[src/rtl/key_debounce_multi.sv]
`default_nettype none
// ============================================================================
// Module   : key_debounce_multi
// Brief    : N-channel key debouncer with 2-flop synchronisers, per-channel
//            stability counters, level outputs and press/release strobes.
//            Define KEY_REPEAT_EN to add hold-then-repeat press strobes.
// Revision : 1.0 - initial release
// ============================================================================
module key_debounce_multi #(
    parameter int N        = 4,
    parameter int CNT_MAX  = 1000000,
    parameter int HOLD_CYC = 50000000,
    parameter int REP_CYC  = 10000000
) (
    input  logic         clk,
    input  logic         rstn,
    input  logic [N-1:0] key_in,
    output logic [N-1:0] key_level,
    output logic [N-1:0] key_press,
    output logic [N-1:0] key_release,
    output logic         key_any
);

    localparam int            CW         = (CNT_MAX > 1) ? $clog2(CNT_MAX + 1) : 1;
    localparam logic [CW-1:0] C_CNT_LAST = CW'(CNT_MAX - 1);

    if (N < 1 || CNT_MAX < 1 || HOLD_CYC < 1 || REP_CYC < 1) begin : g_bad_param
        $error("key_debounce_multi: N, CNT_MAX, HOLD_CYC and REP_CYC must all be >= 1");
    end

    logic [N-1:0]         s1_q, s2_q;
    logic [N-1:0]         level_q, level_d;
    logic [N-1:0]         press_q, press_d;
    logic [N-1:0]         release_q, release_d;
    logic [N-1:0][CW-1:0] cnt_q, cnt_d;
    logic [N-1:0]         accept_w;

`ifdef KEY_REPEAT_EN
    localparam int            HMAX        = (HOLD_CYC > REP_CYC) ? HOLD_CYC : REP_CYC;
    localparam int            HW          = $clog2(HMAX + 1);
    localparam logic [HW-1:0] C_HOLD_LAST = HW'(HOLD_CYC - 1);
    localparam logic [HW-1:0] C_REP_LAST  = HW'(REP_CYC - 1);

    logic [N-1:0][HW-1:0] hold_q, hold_d;
    logic [N-1:0]         rep_q, rep_d;
`endif

    always_comb begin
        level_d   = level_q;
        press_d   = '0;
        release_d = '0;
        cnt_d     = cnt_q;
        accept_w  = '0;
        for (int i = 0; i < N; i++) begin
            if (s2_q[i] == level_q[i]) begin
                cnt_d[i] = '0;
            end else if (cnt_q[i] == C_CNT_LAST) begin
                accept_w[i]  = 1'b1;
                level_d[i]   = s2_q[i];
                cnt_d[i]     = '0;
                press_d[i]   = s2_q[i];
                release_d[i] = ~s2_q[i];
            end else begin
                cnt_d[i] = cnt_q[i] + CW'(1);
            end
        end
`ifdef KEY_REPEAT_EN
        hold_d = hold_q;
        rep_d  = rep_q;
        // First target is the hold time, every later target is the repeat period.
        for (int i = 0; i < N; i++) begin
            if (accept_w[i] || !level_q[i]) begin
                hold_d[i] = '0;
                rep_d[i]  = 1'b0;
            end else if (hold_q[i] == (rep_q[i] ? C_REP_LAST : C_HOLD_LAST)) begin
                hold_d[i]  = '0;
                rep_d[i]   = 1'b1;
                press_d[i] = 1'b1;
            end else begin
                hold_d[i] = hold_q[i] + HW'(1);
            end
        end
`endif
    end

    always_ff @(posedge clk or negedge rstn) begin
        if (!rstn) begin
            s1_q      <= '0;
            s2_q      <= '0;
            level_q   <= '0;
            press_q   <= '0;
            release_q <= '0;
            cnt_q     <= '0;
        end else begin
            s1_q      <= key_in;
            s2_q      <= s1_q;
            level_q   <= level_d;
            press_q   <= press_d;
            release_q <= release_d;
            cnt_q     <= cnt_d;
        end
    end

`ifdef KEY_REPEAT_EN
    always_ff @(posedge clk or negedge rstn) begin
        if (!rstn) begin
            hold_q <= '0;
            rep_q  <= '0;
        end else begin
            hold_q <= hold_d;
            rep_q  <= rep_d;
        end
    end
`endif

    assign key_level   = level_q;
    assign key_press   = press_q;
    assign key_release = release_q;
    assign key_any     = |{press_q, release_q};

endmodule
`default_nettype wire

[config.mk]
export PLATFORM = asap7
export DESIGN_NAME = key_debounce_multi
export DESIGN_NICKNAME = d
export VERILOG_FILES = /design/src/rtl/key_debounce_multi.sv
export SDC_FILE = /design/constraint.sdc
export NUM_CORES = 1
export LEC_CHECK = 0
export BUFFER_PORTS_ARGS = -buffer_cell BUFx2_ASAP7_75t_R
export CAP_MARGIN = 10
export CORE_ASPECT_RATIO = 2
export CORE_MARGIN = 1
export CORE_UTILIZATION = 40
export CORNER = BC
export DETAILED_ROUTE_END_ITERATION = 8
export RECOVER_POWER = 25
export SYNTH_ARGS = -nofsm -noshare
export SYNTH_HDL_FRONTEND = slang
export SYNTH_SLANG_ARGS = --single-unit
[constraint.sdc]
# times in ps, capacitances in fF
create_clock -name clk -period 500 [get_ports clk]
set_clock_uncertainty 10 [all_clocks]
set_input_delay 50 -clock clk [delete_from_list [all_inputs] [get_ports clk]]
set_output_delay 50 -clock clk [all_outputs]
set_load 2 [all_outputs]
==> impl_metrics.yaml, run 1 <==
route:
  ant_nets: 0
  drc: 0
  routed_wl_um: 1250
  drt_iter0_drc: 150
  via_per_inst: 6.39
  drt_first_pass_iters: 2
  vias: 4803
  post_drt_wl_per_cell_um: 1.66
sta:
  clock.fmax_mhz: 4040
  report.final.setup_viol: 0
  relSlewSlack: 0.311
  hold_viol: 0
  setup_slack_ps: 252
  rsz0062_at_grt: "false"
  slew_violations: 0
  post-route-period-util: 0.496
  worstMarginPinSlew_ps: 220
  period_needed_ps: 248
  tns_ps: 0
cts:
  cts_setup_buffers: 0
  cts_tree: "built"
  clk_pin_slew_worst_paths_ps: 23
  cts_root_buffer: "BUFx4"
  cts_made_buffers: 9
  clk_latency_ps: 50
  clockBufferDepth: 2
  clock-sinks: 100
  cts.repair.resized: 0
  cts_max_level: 3
floorplanning:
  start_util: 0.405
  die_width_um: 11.6
  ios: 19
  core_area_um2: 183
  rows: 71
  die_area_um2: 247
  die_h_um: 21.3
worst_setup_path:
  cp_max_fo: 17
  arrival_ps: 275
  end_kind: "flop"
  worstSetupPathType: "reg2reg"
  critPathRequiredTime_ps: 528
  startpoint_type: "flop"
placed_design:
  hpwl_um: 858
  gp_congestion: 0.522
  io_buffers: 18
  place_ws_ps: 254
logic_synthesis:
  netlist_area_um2: 74.1
  ys_ff_latch: 100
  syn_area_per_cell_um2: 0.153
  synth_cells: 484
  synth_top_area_frac: 0.511
  synth.area.top_cells: "DFFASRHQNx1 (51%), AND3x1 (6.3%), OAI21x1 (4.6%), NAND2x1 (4.0%), OR3x1 (3.8%)"
  yosys.cell_types.count: 30
  yosysWarnings: 1
  ys_async_sr_fraction: 1.00
  yosys.area.top_type: "DFFASRHQNx1"
  ys_seq_area_frac: 0.511
  synthFlopType: "DFFASRHQNx1"
power:
  power_switching_share: 0.349
  powerDensity_mw_per_mm2: 4530
  p_total_mw: 0.386
  combPwrFrac: 0.075
  peakVddDrop_uv: 2090
  clock_power_share: 0.453
  p_sw_mw: 0.135
  p_int_mw: 0.251
  cellLeakagePower_nw: 35.4
  power.share.sequential: 0.473
worst_hold_path:
  hp-class: "in2async"
finish:
  area_growth_syn_to_layout_pct: 14.9
  drive_above_1_share: 0.195
  nFillCells: 952
  nNetsFinal: 611
  n_antenna_cell: 0
global_routing:
  grt_pass1_wl_um: 2100
  grt_pass1_vias: 4432
  track_usage: 0.0631
  overflow: 0
  grt_max_degree: 71
outcome:
  status: "complete, no violations"
flow_run:
  max-cap-violations: 0
[stage by stage]
stage	instances	util	hold WS (ps)	instance area [µm²]
floorplan	583	-	20.8	78.5
global placement	728	0.452	21.0	82.8
detailed placement	728	0.452	21.6	82.8
CTS	752	0.465	4.25	85.2
global route	752	0.465	1.53	85.2
finish	752	0.465	1.54	85.2
[critical path: stages, from the launching register on]
cell         delay [ps]
DFFASRHQNx1          57
OR5x1                56
OR3x1                66
OAI21x1              21
OA211x2              22
[what timing repair did]
item                                    4_1_cts  5_1_grt
hold buffers                                  8        0
endpoints found under the setup margin        0        0
endpoints found under the hold margin         4        0
[power groups by stage]
stage | logic, mW | registers (mW) | clock network (mW)
final | 0.0288 | 0.183 | 0.175
after detailed placement | 0.0277 | 0.188 | 0
after CTS | 0.0292 | 0.182 | 0.179
after global routing | 0.0309 | 0.183 | 0.186
after global placement | 0.0277 | 0.188 | 0
after floorplan | 0.0202 | 0.188 | 0
[metal layers]
layer  vias up  track usage  routed length [µm]
M2        2754        0.147                 498
M4          11       0.0149                  74
M1        1847            -                   -
M5           0       0.0146                  16
M6           0            0                   0
M7           -            0                   0
M3         191        0.131                 657
[cells in the final DEF (no fill, tap or decap), types with 6 or more instances in the layout]
master,instances
OA211x2,12
NOR2x1,10
DFFASRHQNx1,100
INVx1,53
OR2x2,25
BUFx2,27
NOR3x1,6
TIEHIx1,100
XOR2x2,9
AND2x2,11
OR3x1,32
XNOR2x2,7
OR4x1,24
AND5x1,6
AND4x1,21
OAI21x1,29
BUFx4,9
OR5x1,13
NAND2x1,34
AND3x1,53
[cells in the mapped netlist (3+ instances only)]
| cell | instances |
|---|---|
| AO31x2 | 3 |
| AOI21x1 | 4 |
| XNOR2x2 | 7 |
| AND2x2 | 11 |
| OR4x1 | 24 |
| AND4x1 | 21 |
| OR2x2 | 25 |
| BUFx2 | 12 |
| OA21x2 | 3 |
| AND5x1 | 6 |
| OA211x2 | 12 |
| OR5x1 | 13 |
| OR3x1 | 32 |
| NOR2x1 | 10 |
| OAI21x1 | 29 |
| NAND2x1 | 34 |
| AO21x1 | 5 |
| NOR3x1 | 6 |
| INVx1 | 53 |
| DFFASRHQNx1 | 100 |
| AND3x1 | 53 |
| XOR2x2 | 9 |
[worst paths after layout]
check	start	cells past startpoint	end	slack (ps)
max	cnt_q[40]	4	cnt_q[56]	252
min	rstn	1	cnt_q[16]	2
max reg2reg	cnt_q[40]	4	cnt_q[56]	252
min reg2reg	s1_q[2]	1	s2_q[2]	22
max in group asynchronous	rstn	2	cnt_q[42]	341
min in group clk	key_in[3]	3	s1_q[3]	11
[logic make-up (layout without fill, tap and decap cells)]
| group | after synthesis | in the layout | synth area share |
|---|---|---|---|
| other | 1 | 100 | 0.000590 |
| buffers and inverters | 69 | 96 | 0.0490 |
| DFF | 100 | 100 | 0.511 |
| xor gates and xnor gates | 16 | 16 | 0.0346 |
| AOI/OAI and AO/OA | 58 | 58 | 0.0962 |
| and+or+nand+nor | 240 | 240 | 0.308 |
[final cells by class]
type                       count  area (µm²)  share of cell area
sequential                   100        37.9               0.445
multi-input combinational    314        32.6               0.382
tie                          100        4.37              0.0514
tap                          142        4.14              0.0486
inverter                      53        2.32              0.0272
timing repair buffer          27        1.97              0.0231
clock buffer                  10        1.15              0.0135
clock inverter                 6       0.758             0.00890
[registers in the layout, indices dropped and copies added (netlist names)]
signal and flops:
cnt_q 80, s2_q 4, key_press 4, s1_q 4, key_release 4, key_level 4
No activity file was read; power rests on OpenSTA's default activity.
==> run 2, diff against run 1 <==
Clock period 500 ps to 245 ps, I/O delays scaled along.
==> run 2 against run 1 <==
- register-to-register slack worse by 220 ps
- sequential power increased by 100%
- non-clock buffer count up 26
- final area grew 2.7%
- via count is 3.3% higher
- sequential cell count unchanged
- critical endpoint is now cnt_q[52]
- largest cell class unchanged
- largest power group unchanged
==> impl_metrics.yaml, run 2 (synthesis gave the netlist of run 1 again) <==
outcome:
  status: "complete, no violations"
power:
  cellLeakagePower_nw: 37.9
  peakVddDrop_uv: 3160
  p_total_mw: 0.796
  powerDensity_mw_per_mm2: 9100
route:
  post_drt_wl_per_cell_um: 1.65
  vias: 4963
  routed_wl_um: 1280
  drt_iter0_drc: 158
  drt_first_pass_iters: 4
  drc: 0
  highest_layer: "M5"
  via_per_inst: 6.38
  dr_wl_m3_um: 671
  m4WireLength_um: 83
  ant_nets: 0
  m2_length_um: 504
finish:
  largest_reg_flops: 80
  regArea_um2: 37.9
  n_antenna_cell: 0
  multi_input_area_um2: 32.6
  regMostFlops: "cnt_q"
  nNetsFinal: 637
  area_growth_syn_to_layout_pct: 17.9
  design_area_um2: 87.4
  nFillCells: 963
  drive_above_1_share: 0.228
  layout_common_cells: "DFFASRHQNx1 (100), TIEHIx1 (100), INVx1 (53), AND3x1 (53), BUFx2 (40)"
cts:
  cts_max_level: 3
  cts_made_buffers: 9
  cts_root_buffer: "BUFx4"
  clock-sinks: 100
  clk_latency_ps: 51
  cts_tree: "built"
  clk_pin_slew_worst_paths_ps: 25
  clockBufferDepth: 2
  postCtsHoldBufs: 19
  cts_setup_buffers: 0
  cts.repair.resized: 0
worst_setup_path:
  critPathRequiredTime_ps: 281
  arrival_ps: 253
  ff2ff_setup_slack_ps: 28
  cp_max_fo: 15
  startpoint_type: "flop"
  end_kind: "flop"
  worstSetupPathType: "reg2reg"
sta:
  period_needed_ps: 217
  worstMarginPinSlew_ps: 98.6
  rsz0062_at_grt: "false"
  post-route-period-util: 0.887
  hold_viol: 0
  whs_ps: 6.72
  report.final.setup_viol: 0
  relSlewSlack: 0.692
  tns_ps: 0
  clock.fmax_mhz: 4600
  slew_violations: 0
  setup_slack_ps: 27.6
placed_design:
  place_ws_ps: 33.6
  placed_area_um2: 84.1
  io_buffers: 18
  gp_congestion: 0.517
  hpwl_um: 898
global_routing:
  grt_pass1_wl_um: 2130
  track_usage: 0.0653
  grt_pass1_vias: 4547
  overflow: 0
  grt_max_degree: 30
floorplanning:
  core_area_um2: 183
  rows: 71
  ios: 19
  die_h_um: 21.3
  start_util: 0.405
  die_width_um: 11.6
  die_area_um2: 247
worst_hold_path:
  hp-class: "in2reg"
flow_run:
  max-cap-violations: 0
==> run 2: cell count changes in the layout (fill, tap and decap cells not counted), sizes merged <==
cell / before / now
BUF: 37 / 63
CKINVDC: 1 / 2
INV: 58 / 57
==> run 2: area by class of cell <==
class / instances / area share
flip-flops and latches: 100 / 0.434
clock buffers: 10 / 0.0125
repair buffers: 53 / 0.0464
multi-input cells: 314 / 0.372
inverters: 53 / 0.0265
well taps: 142 / 0.0474
tie cells: 100 / 0.0500
clock inverters: 6 / 0.0113
==> run 2: stage by stage <==
| step | util | cells |
|---|---|---|
| global route | 0.477 | 778 |
| detailed placement | 0.459 | 743 |
| global placement | 0.459 | 743 |
| CTS | 0.478 | 778 |
| floorplan | - | 583 |
| finish | 0.477 | 778 |
==> run 2: report_power, final <==
part / switching [mW] / internal (mW)
sequential: 0.0110 / 0.360
clock: 0.230 / 0.128
combinational: 0.0429 / 0.0233
==> run 2: critical path, stage by stage, from the launching register on <==
cell and delay [ps]:
DFFASRHQNx1 55, OR5x1 39, OR3x1 54, BUFx3 30, OAI21x1 10, AOI21x1 8
==> run 2: worst paths after layout <==
| path | start | endpoint | depth (start not counted) |
|---|---|---|---|
| min in group asynchronous | rstn | cnt_q[5] | 4 |
| max in group asynchronous | rstn | cnt_q[35] | 4 |
| max | cnt_q[41] | cnt_q[52] | 5 |
| min reg2reg | s1_q[2] | s2_q[2] | 1 |
| max reg2reg | cnt_q[41] | cnt_q[52] | 5 |
| min | key_in[0] | s1_q[0] | 5 |
==> run 2: layer usage <==
layer,GRT usage,up-vias
M5,0.0188,0
M2,0.153,2858
M1,-,1899
M6,0,0
M7,0,-
M4,0.0159,17
M3,0.132,189
